--- src/rtl/alu_ctrl_fsm_if.sv ---
// ALU-stage / memory handshake bundle between the control FSM (master) and the datapath (slave).
interface alu_ctrl_fsm_if;
    logic [31:0] Instr;
    logic        ALU_zero;
    logic        Mem_ack;
    logic        IR_LdEn;
    logic        PC_LdEn;
    logic        PC_sel;
    logic        RF_B_sel;
    logic        RF_WrEn;
    logic        RF_WrData_sel;
    logic        ALU_Bin_sel;
    logic [3:0]  ALU_func;
    logic [1:0]  Immed_ext;
    logic        Mem_req;
    logic        Mem_WrEn;
    logic        Illegal_op;
    logic        Bus_err;

    modport master (
        input  Instr, ALU_zero, Mem_ack,
        output IR_LdEn, PC_LdEn, PC_sel, RF_B_sel, RF_WrEn, RF_WrData_sel,
               ALU_Bin_sel, ALU_func, Immed_ext, Mem_req, Mem_WrEn, Illegal_op, Bus_err
    );

    modport slave (
        output Instr, ALU_zero, Mem_ack,
        input  IR_LdEn, PC_LdEn, PC_sel, RF_B_sel, RF_WrEn, RF_WrData_sel,
               ALU_Bin_sel, ALU_func, Immed_ext, Mem_req, Mem_WrEn, Illegal_op, Bus_err
    );
endinterface

--- src/rtl/alu_ctrl_fsm.sv ---
// Multi-cycle control FSM: IFETCH -> DECODE -> EXEC -> {MEM, WB} -> IFETCH.
// Optional memory-request timeout is compiled in with `define MEM_TIMEOUT_EN.
module alu_ctrl_fsm #(
    parameter int MEM_TIMEOUT = 16
) (
    input logic            Clk,
    input logic            Reset_n,
    alu_ctrl_fsm_if.master bus
);
    localparam logic [2:0] S_IFETCH = 3'd0;
    localparam logic [2:0] S_DECODE = 3'd1;
    localparam logic [2:0] S_EXEC   = 3'd2;
    localparam logic [2:0] S_MEM    = 3'd3;
    localparam logic [2:0] S_WB     = 3'd4;

    typedef enum logic [2:0] {K_ALU, K_BEQ, K_BNE, K_LW, K_SW, K_ILL} kind_e;

    logic [2:0] state, state_nxt;
    kind_e      kind_d, kind_q;
    logic [3:0] func_d, func_q;
    logic       bin_d, bin_q;
    logic [1:0] imm_d, imm_q;
    logic       expired;

    // Only the opcode and R-type func field steer control.
    logic unused_instr;
    assign unused_instr = ^bus.Instr[25:4];

    // NOTE: every always_comb output gets a default first so no path leaves it unassigned (no latch).
    always_comb begin
        kind_d = K_ILL;
        func_d = 4'b0000;
        bin_d  = 1'b0;
        imm_d  = 2'b00;
        unique case (bus.Instr[31:26])
            6'b100000: begin kind_d = K_ALU; func_d = bus.Instr[3:0]; end
            6'b111000,
            6'b110000: begin kind_d = K_ALU; bin_d = 1'b1; end
            6'b110011: begin kind_d = K_ALU; func_d = 4'b0010; bin_d = 1'b1; imm_d = 2'b01; end
            6'b110010: begin kind_d = K_ALU; func_d = 4'b0011; bin_d = 1'b1; imm_d = 2'b01; end
            6'b000000: begin kind_d = K_BEQ; func_d = 4'b0001; end
            6'b000001: begin kind_d = K_BNE; func_d = 4'b0001; end
            6'b001111: begin kind_d = K_LW;  bin_d = 1'b1; end
            6'b011111: begin kind_d = K_SW;  bin_d = 1'b1; end
            default:   ;
        endcase
    end

    // NOTE: sequential state uses non-blocking assignments so every flop samples pre-edge values.
    always_ff @(posedge Clk or negedge Reset_n) begin
        if (!Reset_n) begin
            state  <= S_IFETCH;
            kind_q <= K_ILL;
            func_q <= 4'b0000;
            bin_q  <= 1'b0;
            imm_q  <= 2'b00;
        end else begin
            state <= state_nxt;
            if (state == S_DECODE) begin
                kind_q <= kind_d;
                func_q <= func_d;
                bin_q  <= bin_d;
                imm_q  <= imm_d;
            end
        end
    end

`ifdef MEM_TIMEOUT_EN
    localparam int CNT_W = (MEM_TIMEOUT > 1) ? $clog2(MEM_TIMEOUT) : 1;
    logic [CNT_W-1:0] wait_cnt;

    // Counts unacked MEM cycles; expiry is the cycle completing the MEM_TIMEOUT-th wait.
    assign expired = (state == S_MEM) && !bus.Mem_ack
                     && (wait_cnt == CNT_W'(MEM_TIMEOUT - 1));

    always_ff @(posedge Clk or negedge Reset_n) begin
        if (!Reset_n)
            wait_cnt <= '0;
        else if (state != S_MEM)
            wait_cnt <= '0;
        else if (!bus.Mem_ack)
            wait_cnt <= wait_cnt + 1'b1;
    end
`else
    logic [31:0] unused_timeout;
    assign unused_timeout = MEM_TIMEOUT;
    assign expired        = 1'b0;
`endif

    always_comb begin
        state_nxt         = state;
        bus.IR_LdEn       = 1'b0;
        bus.PC_LdEn       = 1'b0;
        bus.PC_sel        = 1'b0;
        bus.RF_B_sel      = 1'b0;
        bus.RF_WrEn       = 1'b0;
        bus.RF_WrData_sel = 1'b0;
        bus.Mem_req       = 1'b0;
        bus.Mem_WrEn      = 1'b0;
        bus.Illegal_op    = 1'b0;
        bus.Bus_err       = 1'b0;
        // Operand controls come straight from the decoder in DECODE, then from the latched copy.
        bus.ALU_func    = (state == S_DECODE) ? func_d : func_q;
        bus.ALU_Bin_sel = (state == S_DECODE) ? bin_d  : bin_q;
        bus.Immed_ext   = (state == S_DECODE) ? imm_d  : imm_q;

        case (state)
            S_IFETCH: begin
                // Held off while in reset so the first load lands in the cycle after release.
                bus.IR_LdEn = Reset_n;
                state_nxt   = S_DECODE;
            end
            S_DECODE: begin
                bus.RF_B_sel = (kind_d == K_SW) || (kind_d == K_BEQ) || (kind_d == K_BNE);
                if (kind_d == K_ILL) begin
                    bus.Illegal_op = 1'b1;
                    bus.PC_LdEn    = 1'b1;
                    state_nxt      = S_IFETCH;
                end else begin
                    state_nxt = S_EXEC;
                end
            end
            S_EXEC: begin
                case (kind_q)
                    K_BEQ, K_BNE: begin
                        bus.PC_LdEn = 1'b1;
                        bus.PC_sel  = (kind_q == K_BEQ) ? bus.ALU_zero : ~bus.ALU_zero;
                        state_nxt   = S_IFETCH;
                    end
                    K_LW, K_SW: state_nxt = S_MEM;
                    default:    state_nxt = S_WB;
                endcase
            end
            S_MEM: begin
                bus.Mem_req  = 1'b1;
                bus.Mem_WrEn = (kind_q == K_SW);
                if (bus.Mem_ack) begin
                    if (kind_q == K_SW) begin
                        bus.PC_LdEn = 1'b1;
                        state_nxt   = S_IFETCH;
                    end else begin
                        state_nxt = S_WB;
                    end
                end else if (expired) begin
                    bus.Bus_err = 1'b1;
                    bus.PC_LdEn = 1'b1;
                    state_nxt   = S_IFETCH;
                end
            end
            S_WB: begin
                bus.RF_WrEn       = 1'b1;
                bus.RF_WrData_sel = (kind_q == K_LW);
                bus.PC_LdEn       = 1'b1;
                state_nxt         = S_IFETCH;
            end
            default: state_nxt = S_IFETCH;
        endcase
    end
endmodule
--- src/flat_wrapper.sv ---
// flat-port wrapper written by rule: the top's interface ports become plain ports
module alu_ctrl_fsm_flat 
#(
    parameter int MEM_TIMEOUT = 16
)
  (Clk, Reset_n, bus_Instr, bus_ALU_zero, bus_Mem_ack, bus_IR_LdEn, bus_PC_LdEn, bus_PC_sel, bus_RF_B_sel, bus_RF_WrEn, bus_RF_WrData_sel, bus_ALU_Bin_sel, bus_ALU_func, bus_Immed_ext, bus_Mem_req, bus_Mem_WrEn, bus_Illegal_op, bus_Bus_err);
  alu_ctrl_fsm_if bus_i ();
  input logic Clk;
  input logic Reset_n;
  input wire logic [$bits(bus_i.Instr)-1:0] bus_Instr;
  input wire logic [$bits(bus_i.ALU_zero)-1:0] bus_ALU_zero;
  input wire logic [$bits(bus_i.Mem_ack)-1:0] bus_Mem_ack;
  output wire logic [$bits(bus_i.IR_LdEn)-1:0] bus_IR_LdEn;
  output wire logic [$bits(bus_i.PC_LdEn)-1:0] bus_PC_LdEn;
  output wire logic [$bits(bus_i.PC_sel)-1:0] bus_PC_sel;
  output wire logic [$bits(bus_i.RF_B_sel)-1:0] bus_RF_B_sel;
  output wire logic [$bits(bus_i.RF_WrEn)-1:0] bus_RF_WrEn;
  output wire logic [$bits(bus_i.RF_WrData_sel)-1:0] bus_RF_WrData_sel;
  output wire logic [$bits(bus_i.ALU_Bin_sel)-1:0] bus_ALU_Bin_sel;
  output wire logic [$bits(bus_i.ALU_func)-1:0] bus_ALU_func;
  output wire logic [$bits(bus_i.Immed_ext)-1:0] bus_Immed_ext;
  output wire logic [$bits(bus_i.Mem_req)-1:0] bus_Mem_req;
  output wire logic [$bits(bus_i.Mem_WrEn)-1:0] bus_Mem_WrEn;
  output wire logic [$bits(bus_i.Illegal_op)-1:0] bus_Illegal_op;
  output wire logic [$bits(bus_i.Bus_err)-1:0] bus_Bus_err;
  assign bus_i.Instr = bus_Instr;
  assign bus_i.ALU_zero = bus_ALU_zero;
  assign bus_i.Mem_ack = bus_Mem_ack;
  assign bus_IR_LdEn = bus_i.IR_LdEn;
  assign bus_PC_LdEn = bus_i.PC_LdEn;
  assign bus_PC_sel = bus_i.PC_sel;
  assign bus_RF_B_sel = bus_i.RF_B_sel;
  assign bus_RF_WrEn = bus_i.RF_WrEn;
  assign bus_RF_WrData_sel = bus_i.RF_WrData_sel;
  assign bus_ALU_Bin_sel = bus_i.ALU_Bin_sel;
  assign bus_ALU_func = bus_i.ALU_func;
  assign bus_Immed_ext = bus_i.Immed_ext;
  assign bus_Mem_req = bus_i.Mem_req;
  assign bus_Mem_WrEn = bus_i.Mem_WrEn;
  assign bus_Illegal_op = bus_i.Illegal_op;
  assign bus_Bus_err = bus_i.Bus_err;
  alu_ctrl_fsm #(.MEM_TIMEOUT(MEM_TIMEOUT)) u_core (.Clk(Clk), .Reset_n(Reset_n), .bus(bus_i));
endmodule
--- config.mk ---
export PLATFORM = ihp-sg13g2
export DESIGN_NAME = alu_ctrl_fsm_flat
export DESIGN_NICKNAME = d
export VERILOG_FILES = /design/src/rtl/alu_ctrl_fsm_if.sv /design/src/rtl/alu_ctrl_fsm.sv /design/src/flat_wrapper.sv
export SDC_FILE = /design/constraint.sdc
export NUM_CORES = 1
export LEC_CHECK = 0
export BUFFER_PORTS_ARGS = -buffer_cell sg13g2_buf_2
export CELL_PAD_IN_SITES_DETAIL_PLACEMENT = 1
export CELL_PAD_IN_SITES_GLOBAL_PLACEMENT = 2
export CORE_MARGIN = 24
export CORE_UTILIZATION = 24
export DETAILED_ROUTE_END_ITERATION = 10
export PLACE_DENSITY = 0.86
export REMOVE_ABC_BUFFERS = 1
export SYNTH_ARGS = -nofsm -noshare
export SYNTH_HDL_FRONTEND = slang
export SYNTH_SLANG_ARGS = --single-unit
--- constraint.sdc ---
create_clock -name Clk -period 0.8 [get_ports Clk]
set_input_delay 0 -clock Clk [delete_from_list [all_inputs] [get_ports Clk]]
set_output_delay 0 -clock Clk [all_outputs]
set_load 0.01 [all_outputs]
==> results of run 1 <==
[stage by stage]
step | area [sq um] | TNS [ns]
3_5_place_dp | 1910 | -0.926
4_1_cts | 2120 | -2.76
5_1_grt | 2220 | -5.10
3_3_place_gp | 1910 | -0.219
2_1_floorplan | 1500 | -1.72
6_report | 2220 | -3.72
[power by group through the flow]
stage               Combinational (mW)  Sequential, mW  Clock, mW
floorplan                        0.558            1.18          0
global route                      1.69            1.18      0.310
global placement                  1.05            1.16          0
CTS                               1.35            1.16      0.286
detailed placement                1.10            1.16          0
finish                            1.55            1.17      0.287
[state kept, by name, indices dropped and copies added (netlist names)]
register / count
u_core.bin_q: 1
u_core.func_q: 4
u_core.kind_q: 3
u_core.state: 3
u_core.imm_q: 2
[how the worst max path moves through the flow]
stage,to,cells after the start
detailed placement,u_core.func_q[2]$_DFF_PN0_,5
CTS,bus_ALU_func[3],6
global placement,u_core.func_q[0]$_DFF_PN0_,5
global route,u_core.kind_q[2]$_DFFE_PN1P_,7
floorplan,u_core.func_q[2]$_DFF_PN0_,4
finish,u_core.kind_q[2]$_DFFE_PN1P_,7
[final cells by class]
cell class	count	area share
Inverter	8	0.0196
Tie cell	1	0.00327
Sequential cell	13	0.289
Multi-Input combinational cell	81	0.405
Clock buffer	3	0.0196
Timing Repair Buffer	61	0.261
Clock inverter	1	0.00245
[cells by family after synthesis]
group | synth area share
buffers and inverters | 0.0663
AND/OR/NAND/NOR | 0.370
AO/OA/AOI/OAI | 0.128
other | 0.00465
multiplexers | 0.0233
flip-flops | 0.408
[repair_timing]
action / in CTS / in global routing
setup buffers: 9 / 5
gates resized for setup: 23 / 11
setup endpoints to repair: 24 / 28
pin swaps: 7 / 8
[worst max-delay path: stages (launching register included)]
cell and delay (ns):
dfrbpq_1 0.19, nor2b_2 0.14, nand2b_2 0.10, buf_2 0.11, buf_1 0.09, buf_2 0.09, nor4_2 0.14, a21oi_1 0.06
[per-layer routing]
| metal | share of wire | vias up | wire length (microns) | global-route usage |
|---|---|---|---|---|
| Metal1 | - | 502 | - | - |
| Metal4 | 0.018 | 0 | 79 | 0.00229 |
| Metal2 | 0.60 | 436 | 2680 | 0.0966 |
| Metal3 | 0.39 | 8 | 1740 | 0.0531 |
| Metal5 | 0 | - | 0 | 0 |
[cell usage in the layout (no fill, tap or decap), drive strengths merged]
cell / n
or2: 2
o21ai: 11
nor2: 10
and4: 2
nand4: 2
nand3b: 1
a221oi: 1
a21oi: 7
nor4: 6
buf: 64
a22oi: 2
mux2: 2
inv: 9
nor3: 7
and2: 7
nand3: 3
nand2b: 4
tielo: 1
nand2: 9
nor2b: 5
dfrbpq: 13
==> summary by stage, run 1 <==
Power
The internal power of the cells totals 2.06 mW. The switching power as a share of total power is 0.315. The net switching power is 0.947 mW.

The share of total power dissipated in sequential elements is 0.390. Of the total power, combinational logic draws 0.515. The leakage power summed over all cells is 232 nW.

The total power of the final layout is 3.00 mW. The peak ir drop on the vdd network is 0.00815 V. Of the total power, the clock network draws 0.095.

Power spread over the standard cell area amounts to 1350 mW/mm^2.

Synth
Each instance of the synthesized netlist takes up on average 14.6 sq um. The cell count after synthesis came out at 107. In the post-synthesis netlist, the cell with the most instances is dfrbpq_1. The share of synthesized area in the top cell type comes to 0.408.

Synthesis instantiated 27 different standard cells from the library. Of the synthesized area, sequential elements account for 0.408. The warning count from the yosys run is 1. The dominant synthesized flop cell is dfrbpq_1. In the post-synthesis netlist, the biggest area contributors are dfrbpq_1, o21ai_1, nor2_1, nand2_1, a21oi_1. Sorting the synthesized cells by how often they occur yields dfrbpq_1, o21ai_1, nor2_1, nand2_1, inv_1. After synthesis the cells add up to 0.00156 sq mm.

The leading area contributor after synthesis is dfrbpq_1. After synthesis the netlist holds a flip-flop and latch count of 13.

Setup path
The worst setup path is launched from a register. The launch point of the worst reg-to-reg path is u_core.state[0]$_DFFE_PN0P_. Data on the critical path arrives at its endpoint at 1.10 ns. The critical-path maximum fanout is 3. The slack of the worst reg-to-reg path is -0.24 ns.

The type of the worst setup path is register to register. The worst path required time is 0.86 ns. The critical path endpoint category is a register. The worst reg-to-reg path cell count is 7. The start point of the critical path is u_core.state[0]$_DFFE_PN0P_. The terminus of the critical flop-to-flop path is u_core.kind_q[2]$_DFFE_PN1P_.

Global routing
Entering global routing, the biggest net connects 9 pins. The initial antenna violation count is 0. The total congestion overflow after global routing is 0.

In the global route stage, overall resource usage came out at 0.0366. The first global-routing pass estimated 6.75 mm of wire. The number of global-route vias before repair came to 1030.

Detailed routing
The final wirelength is 4.50 mm. After the first detailed-routing iteration, the DRC count stood at 61. The average routed wire per standard cell is 26.8 microns. The count of antenna-violating nets left after detailed routing is 0. For this run, design rule violations remaining after detail routing come to 0. The via total after detailed routing is 946. The pre-antenna-repair detailed-routing pass consisted of 6 iterations. The via density per instance is 5.63.

Flow run
The max-cap check violation count is 0.

Outcome
The flow ran to the end, but the final reports show violations. The checks that failed: negative setup slack.

Clock network
The number of H-tree levels is 1. The tree is rooted in a buf_4. The CTS tree is built.

The clock latency at the later pin of the worst-skew pair is 0.17 ns. Buffers inserted during clock tree synthesis total 3. The number of sinks handled by clock tree synthesis is 13. The clock transition at the register clock pins on the worst setup and hold paths after CTS is 0.05 ns. The total of hold buffers inserted after clock tree synthesis is 0.

The maximum count of clock buffers along a single path is 2.

Timing
The number of max-fanout violations in the final report was 0. Setup repair after global routing could not meet its margin everywhere. The final count of pins violating max slew is 0. At the pin with the least slew margin, the transition time is 0.239 ns. The count of endpoints failing setup in the final report is 25.

The portion of the clock cycle consumed by the worst path in the final layout is 1.30. The worst hold slack is 0.0515 ns. For the finished layout, the period the worst path requires is 1.04 ns. Timing would allow up to 962 MHz. The worst pin sits at a relative slew slack of 0.905. In the post-route analysis, the smallest setup slack over all paths is -0.240 ns. The maximum clock skew at final layout is 0.000326 ns. The number of hold-slack violations in the final timing report came to 0.

Placement
The count of port buffers added during placement is 29. The worst slack at placement is -0.0986 ns. Routability-driven placement finished with a final weighted congestion of 0.523. In this run, placement finished with an instance count of 152. The HPWL after detailed placement is 3.53 mm.

Die
For this configuration, the core starts out at a cell density of 0.257. The die area is 0.0165 sq mm. The core region area is 0.00606 sq mm.

From bottom edge to top edge, the die measures 129 microns. Pin placement for this block handled 53 I/O pins. Across the placement rows, the number of tap cells is 0. From left edge to right edge, the die measures 129 microns. The number of placement rows is 20.

Final layout
The final cell count without fillers is 168. The final-layout fill cell count is 468. For this run, the share of the core covered by cells in the final layout is 0.366. For this run, the post-layout net count is 205. From synthesis to final layout, the design area changed by 42.2%. In the final layout, the share of cells above drive strength 1 is 0.429. The number of antenna diodes in the final layout is 0. The register cell area after layout is 642 sq um.

The area occupied by multi-input gates is 898 sq um.

Min path
The critical hold path startpoint is bus_Instr[26]. The path class of the lowest-slack min-delay path is input port to register. The cell count of the worst hold path is 3. For hold timing, the worst endpoint is u_core.kind_q[1]$_DFFE_PN0P_.
Power figures use the tool's default switching activity.
==> run 2, diff against run 1 <==
clock period = 0.85 ns   (was 0.8 ns; I/O delays follow)
==> run 2 against run 1 <==
  * The flow still finishes with violations (negative setup slack)
  * Wire length grew 2.4%
  * First-iteration DRC count shrank 49%
  * Via count grew 5.2%
  * Global-route usage is essentially flat
  * Count of clock-buffer cells in the layout is the same
  * Non-clock buffer count is the same
  * Critical path depth shrank 1
  * Die area is the same
  * Worst hold slack lost 0.042 ns
  * Largest cell class unchanged
==> summary by stage, run 2 (synthesized netlist as in run 1, its figures left out) <==
Detailed routing
The average routed wire per standard cell came to 27.4 microns (+2.4%). The first-pass iteration count of the detailed router is 4 (-2). The final wirelength is 4.60 mm (+2.4%). The via density per instance is 5.92 (+5.2%). The DRC violation total after the first TritonRoute iteration came to 31 (-49%). The number of design rule violations left after detail routing is 0 (unchanged). The via total after detailed routing came to 995 (+5.2%).

The count of antenna-violating nets left after detailed routing is 0 (unchanged).

Outcome
The run finished, with violations left. The final reports fail on negative setup slack.

Clock network
The total of hold buffers inserted after clock tree synthesis is 0 (unchanged). The number of H-tree levels is 1 (unchanged). The clock transition at the register clock pins on the worst setup and hold paths after CTS is 0.05 ns (about the same). The number of sinks handled by clock tree synthesis was 13 (unchanged). The maximum count of clock buffers along a single path is 2 (unchanged). The number of buffers created by CTS is 3 (unchanged). Clock tree synthesis selected as its root buffer the cell buf_4. The CTS tree is built. The clock latency at the later pin of the worst-skew pair was 0.18 ns (about the same).

Timing
The maximum clock skew at final layout is 0.00792 ns (+0.00760 ns). The count of endpoints failing setup in the final report is 27 (+8.0%). The portion of the clock cycle consumed by the worst path in the final layout is 1.23. The final count of pins violating max slew is 0 (unchanged).

The number of hold-slack violations in the final timing report came to 0 (unchanged). The smallest clock period supported by the final layout is computed as 1.04 ns. The headroom to the max-slew limit is 0.911 (+0.00628). Setup repair after global routing could not meet its margin everywhere. The final worst slack is -0.193 ns (+0.0467 ns). Based on the critical path, the design can be clocked at up to 959 MHz. The number of max-fanout violations in the final report is 0 (unchanged). The pin slew with the least headroom to its limit is 0.223 ns (-0.0158 ns).

Setup path
The worst register-to-register path ends at u_core.kind_q[2]$_DFFE_PN1P_. The worst setup path is launched from a register. The setup path with the least slack is of type register to primary output.

Traced cell by cell, the critical path runs through nor2b_2, nor2b_2, buf_8, nand2_2, o21ai_1, buf_2. The arrival time of data at the critical path endpoint was 1.04 ns (-0.06 ns). The worst register-to-register path begins at u_core.state[0]$_DFFE_PN0P_. By instance count, the cell type seen most on the critical path is nor2b_2.

The worst path required time is 0.85 ns (about the same). The critical-path maximum fanout was 7 (+4). The start point of the critical path is u_core.state[0]$_DFFE_PN0P_. The maximum cell stage delay along the critical path was 0.19 ns (about the same).

The cell type of the slowest stage on the worst timing path is dfrbpq_1. The number of buffer and inverter instances along the worst setup path is 2 (-1). The worst reg-to-reg path cell count was 7 (unchanged). The gate family responsible for the most delay along the worst path is simple AND/OR/NAND/NOR gates. The worst setup path is captured at a primary output. The slack of the worst reg-to-reg path is -0.10 ns (+0.14 ns).

Final layout
Ranked by flip-flop count, first place goes to u_core.func_q. The share of final-layout standard cells stronger than drive strength 1 is 0.417 (-0.0119). In the layout the commonest cells are buf_2, buf_1, o21ai_1.

The most common cell after layout, fill and taps aside is buf_2. The flip-flop count of the largest register, all copies and words added came to 4 (unchanged). The count of nets after finishing came to 205 (unchanged). The final-layout fill cell count came to 457 (-2.4%). The area added between synthesis and finish came to 42.2% (unchanged). The count of antenna diodes in the layout is 0 (unchanged). The largest registers in the layout are u_core.func_q: 4 flops, u_core.kind_q: 3 flops, u_core.state: 3 flops. The final cell count without fillers is 168 (unchanged).

Global routing
The total global routing track utilization is 0.0369 (+0.000249). The total congestion overflow after global routing is 0 (unchanged). The pin count of the biggest net entering global routing is 8 (-1). The number of global-route vias before repair came to 1011 (-1.8%). The global-route wire length before repair is 6.74 mm (-0.21%). The initial antenna violation count is 0 (unchanged).

Min path
The startpoint identified for the worst hold timing path is bus_Mem_ack. The worst hold path terminates at u_core.state[2]$_DFFE_PN0P_. The cell count of the worst hold path is 3 (unchanged). In this run the worst hold path is classified as input port to register.

Die
The die span in y is 129 microns (unchanged). The count of inserted tapcells is 0 (unchanged). The I/O pin total is 53 (unchanged).

The die span in x is 129 microns (unchanged). The die area is 0.0165 sq mm (unchanged). The core region area is 0.00606 sq mm (unchanged). The effective utilization at floorplan came to 0.257 (unchanged). The number of placement rows was 20 (unchanged).

Placement
The number of instances in the placed design is 147 (-3.3%). The count of port buffers added during placement is 29 (unchanged). The final HPWL from detailed placement is 3.42 mm (-2.9%).

The routability congestion estimate from global placement is 0.517 (-1.2%).

Power
The total power of the final layout was 2.80 mW (-6.7%). The leakage power summed over all cells is 234 nW (+0.73%). The peak ir drop on the vdd network was 0.0223 V (+170%). The power per cell area is 1260 mW/mm^2 (-6.7%).

Flow run
The max-cap check violation count is 0 (unchanged).
## run 2: metal layers
layer,track usage,routed length (microns),part of all wire,up-vias
Metal5,0,0,0,-
Metal3,0.0516,1790,0.39,21
Metal2,0.102,2720,0.59,472
Metal1,-,-,-,502
Metal4,0,96,0.021,0
## run 2: worst reg2reg max path, stage delays in order, from the launching register on
cell and delay [ns]:
dfrbpq_1 0.19, nor2b_2 0.13, nand2b_2 0.08, buf_1 0.10, buf_2 0.10, buf_8 0.08, nor4_2 0.09, a21oi_1 0.05
## run 2: power by group
group          internal, mW  switching, mW
Sequential             1.03         0.0617
Combinational         0.741          0.692
Clock                 0.134          0.139
## run 2: final cells by class
cell class,instances,area (sq um),area share
inverter,8,43.5,0.0196
timing repair buffer,61,579,0.261
clock buffer,3,43.5,0.0196
clock inverter,1,5.44,0.00245
sequential,13,642,0.289
multi-input combinational,81,898,0.405
tie,1,7.26,0.00327
## run 2: worst max path at each step
| stage | to | slack [ns] | depth (start not counted) |
|---|---|---|---|
| 6_report | bus_ALU_func[2] | -0.19 | 6 |
| 2_1_floorplan | u_core.func_q[2]$_DFF_PN0_ | -0.18 | 4 |
| 5_1_grt | bus_ALU_func[3] | -0.25 | 6 |
| 3_3_place_gp | bus_PC_LdEn | -0.002 | 5 |
| 4_1_cts | bus_ALU_func[2] | -0.19 | 6 |
| 3_5_place_dp | u_core.kind_q[2]$_DFFE_PN1P_ | -0.05 | 5 |
## run 2: metrics by stage
| stage | hold WS (ns) | TNS (ns) | setup slack, ns | instance area (sq um) | utilization |
|---|---|---|---|---|---|
| 2_1_floorplan | 0.0393 | -1.07 | -0.177 | 1500 | - |
| 3_3_place_gp | 0.200 | -0.00243 | -0.00243 | 1890 | 0.312 |
| 3_5_place_dp | 0.197 | -0.185 | -0.0544 | 1890 | 0.312 |
| 4_1_cts | 0.0114 | -1.78 | -0.189 | 2090 | 0.346 |
| 5_1_grt | 0.0180 | -4.07 | -0.251 | 2220 | 0.366 |
| 6_report | 0.00922 | -2.28 | -0.193 | 2220 | 0.366 |
## run 2: timing repair
item,in CTS,in global routing
setup endpoints to repair,24,28
pin swaps,6,9
setup buffers,10,12
resized for setup,18,15
==> run 3, diff against run 2 <==
ABC_AREA = 1   (was unset)
CORE_UTILIZATION = 22   (was 24)
PLACE_DENSITY = 0.85   (was 0.86)
==> run 3 against run 2 <==
  * The run still ends with negative setup slack unresolved
  * Global-route usage decreased by 0.20 points
  * Via count shrank 5.5%
  * Clock power decreased by 3%
  * Non-clock buffer count grew 1
  * Critical endpoint unchanged
  * Largest cell class unchanged
==> summary by stage, run 3 <==
Detailed routing
The average routed wire per standard cell is 26.1 microns (-4.9%). The first-pass iteration count of the detailed router came to 4 (unchanged). The DRC violation total after the first TritonRoute iteration is 30 (-3.2%).

The via density per instance was 5.28 (-11%). The via total after detailed routing is 940 (-5.5%). The number of design rule violations left after detail routing is 0 (unchanged).

The count of antenna-violating nets left after detailed routing came to 0 (unchanged). The final wirelength is 4.64 mm (+0.76%).

Power
The power per cell area is 1450 mW/mm^2 (+15%). The portion of total power attributed to sequential cells is 0.393 (+0.002). The combinational fraction of design power is 0.522 (+0.011). The switching power as a share of total power came to 0.335 (+0.0162). The cell internal power dissipation came to 2.10 mW (+9.7%). The total power of the final layout is 3.15 mW (+12%). The peak ir drop on the vdd network is 0.0106 V (-53%). The clock share of power is 0.085 (-0.013). The net switching power was 1.05 mW (+18%). The leakage power summed over all cells came to 243 nW (+3.8%).

Die
The count of inserted tapcells is 0 (unchanged). The I/O pin total was 53 (unchanged). The die span in y was 130 microns (+0.82%). The die span in x came to 130 microns (+0.82%). The effective utilization at floorplan is 0.238 (-0.0195). The core region area was 0.00617 sq mm (+1.8%). The number of placement rows is 20 (unchanged). The die area is 0.0168 sq mm (+1.6%).

Synth
The synthesized instance count was 114 (+6.5%). Summed over all instances, the cell type with the most area after synthesis is dfrbpq_1. Yosys attributes the largest share of cell area to dfrbpq_1, nand2_1, inv_1, nand3_1, a21oi_1. By count the netlist is led by nand2_1, inv_1, dfrbpq_1, nand3_1, nor2_1. The average cell area after synthesis came to 12.9 sq um (-12%). The fraction of the yosys area taken by sequential cells was 0.434 (+0.0257). The number of library cell types mapped by synthesis is 18 (-33%). The warning count from the yosys run is 1 (unchanged). The most instantiated library cell after synthesis is nand2_1.

The post-synth design cell area is 0.00147 sq mm (-5.9%). The count of state elements after synthesis is 13 (unchanged). Among all flip-flop cells after synthesis, the most frequent one is dfrbpq_1. The portion of synthesized cell area occupied by the leading cell type is 0.434 (+0.0257).

Timing
The headroom to the max-slew limit is 0.929 (+0.0182). The maximum clock skew at final layout is 0.00275 ns (-0.00517 ns). The pin slew with the least headroom to its limit is 0.178 ns (-0.0456 ns). The final count of pins violating max slew is 0 (unchanged). Setup repair after global routing could not meet its margin everywhere. The count of endpoints failing setup in the final report is 18 (-33%). The total negative setup slack is -1.45 ns (+0.827 ns). The number of hold-slack violations in the final timing report is 0 (unchanged). The worst hold slack is 0.0188 ns (+0.00954 ns). The achievable frequency is 1010 MHz (+5.0%).

The portion of the clock cycle consumed by the worst path in the final layout is 1.17 (-0.0588). The number of max-fanout violations in the final report is 0 (unchanged). The final worst slack is -0.143 ns (+0.0500 ns). The final critical-path required period is 0.993 ns (-0.0500 ns).

Final layout
The count of antenna diodes in the layout was 0 (unchanged). The count of nets after finishing is 215 (+4.9%). The utilization of the core after routing is 0.352 (-0.0138).

The flip-flop count of the largest register, all copies and words added is 4 (unchanged). Relative to the synthesized area, the layout overhead comes to 48.1%. The post-route cell area came to 0.00217 sq mm (-2.0%). The final cell count without fillers is 178 (+6.0%). The share of final-layout standard cells stronger than drive strength 1 was 0.410 (-0.00655). The largest registers in the layout are u_core.func_q: 4 flops, u_core.kind_q: 3 flops, u_core.state: 3 flops. The library cell used most frequently in the layout, excluding fill and tap cells, is buf_2.

In the layout the commonest cells are buf_2, buf_1, inv_1, nand2_1, nand3_1. Ranked by flip-flop count, first place goes to u_core.func_q.

Outcome
The flow ran to the end, but the final reports show violations. The checks that failed: negative setup slack.

Setup path
In this run the worst setup path begins at u_core.state[1]$_DFFE_PN0P_. Among the stages of the critical path, the cell type that occurs most often is buf_2. The critical path endpoint category is a primary output. The arrival time of data at the critical path endpoint is 0.99 ns (-0.05 ns). The critical-path maximum fanout is 4 (-3). The worst setup path is launched from a register.

The worst path required time came to 0.85 ns (about the same). The signal on the critical path passes through nor3_2, buf_2, nand3_1, o21ai_1, buf_2. The startpoint identified for the worst register-to-register timing path is u_core.state[1]$_DFFE_PN0P_. The maximum cell stage delay along the critical path is 0.21 ns (+0.02 ns). The cell type of the slowest stage on the worst timing path is dfrbpq_2. The type of the worst setup path is register to primary output. The worst reg-to-reg path cell count came to 6 (-1).

Global routing
The Metal4 track demand over resource is 0.00186 (+0.00186). The number of global-route vias before repair is 1020 (+0.89%). The initial antenna violation count was 0 (unchanged). The global-route wire length before repair came to 6.75 mm (+0.10%). The routing layer with the top usage in global route is Metal2. The routing usage on Metal3 was 0.0495 (-0.00207).

The total global routing track utilization is 0.0349 (-0.00196). The total congestion overflow after global routing is 0 (unchanged). The Metal2 capacity usage during global routing is 0.0935 (-0.00846).

The pin count of the biggest net entering global routing is 8 (unchanged).

Placement
The count of port buffers added during placement came to 29 (unchanged). The worst slack at placement is -0.0229 ns (+0.0315 ns). The final HPWL from detailed placement is 3.38 mm (-1.2%).

The routability congestion estimate from global placement is 0.503 (-2.7%). The number of instances in the placed design is 154 (+4.8%). The placed standard-cell area was 0.00180 sq mm (-5.0%).

Min path
The path class of the lowest-slack min-delay path is input port to register. The critical hold path startpoint is bus_Instr[3]. The cell count of the worst hold path came to 3 (unchanged).

Clock network
The maximum count of clock buffers along a single path is 2 (unchanged). The number of buffers created by CTS was 3 (unchanged). CTS placed an instance of buf_4 at the clock tree root. The number of H-tree levels was 1 (unchanged). The total of hold buffers inserted after clock tree synthesis was 0 (unchanged).

TritonCTS built the clock tree. The clock transition at the register clock pins on the worst setup and hold paths after CTS is 0.05 ns (about the same). The clock latency at the later pin of the worst-skew pair came to 0.18 ns (about the same). The number of sinks handled by clock tree synthesis was 13 (unchanged).

Flow run
The max-cap check violation count is 0 (unchanged).
## run 3: changes by cell type after synthesis, moves of 3 or more
cell and delta:
nand2_1 +12, inv_1 +11, nand3_1 +8, and2_1 -7, o21ai_1 -7, nor4_1 -4, a21oi_1 +3
## run 3: cells by family (layout without fill, tap and decap cells)
logic type | count (synthesis) | in the layout | share of synthesized area
compound gates | 17 | 17 | 0.109
buf+inv | 24 | 88 | 0.111
flops | 13 | 13 | 0.434
other cells | 1 | 1 | 0.00494
simple gates | 59 | 59 | 0.341
## run 3: area by class of cell
class	count	area, sq um
multi-input combinational	76	737
tie	1	7.26
fill	474	4000
inverter	22	142
clock inverter	1	5.44
timing repair buffer	62	593
sequential	13	646
clock buffer	3	43.5
## run 3: path summary, 6_finish.rpt
| kind | to | slack [ns] |
|---|---|---|
| max | bus_ALU_func[2] | -0.14 |
| min | u_core.func_q[3]$_DFF_PN0_ | 0.02 |
| max reg2reg | u_core.kind_q[2]$_DFFE_PN1P_ | -0.08 |
| min reg2reg | u_core.imm_q[1]$_DFF_PN0_ | 0.28 |
| max in group asynchronous | u_core.imm_q[0]$_DFF_PN0_ | 0.58 |
| min in group asynchronous | u_core.kind_q[2]$_DFFE_PN1P_ | 0.05 |
## run 3: metal layers
layer	vias to the layer above	wire length (microns)
Metal5	-	0
Metal1	496	-
Metal2	434	2840
Metal3	10	1730
Metal4	0	70
## run 3: critical path: cells and delay by family (launching register included)
family / cells / cell delay (ns)
AND/OR/NAND/NOR: 2 / 0.27
buffers and inverters: 2 / 0.26
flip-flops: 1 / 0.21
AO/OA/AOI/OAI: 1 / 0.08
## run 3: what timing repair did
| action | in CTS | in global routing |
|---|---|---|
| gates resized for setup | 22 | 19 |
| pin swaps | 11 | 8 |
| setup buffers | 16 | 11 |
| endpoints found under the setup margin | 17 | 28 |
## run 3: power groups by stage
stage	registers (mW)	clock network [mW]	logic [mW]
final	1.24	0.266	1.65
after detailed placement	1.23	0	1.05
after CTS	1.23	0.271	1.51
after floorplan	1.22	0	0.530
after global placement	1.21	0	1.00
after global routing	1.24	0.298	1.82
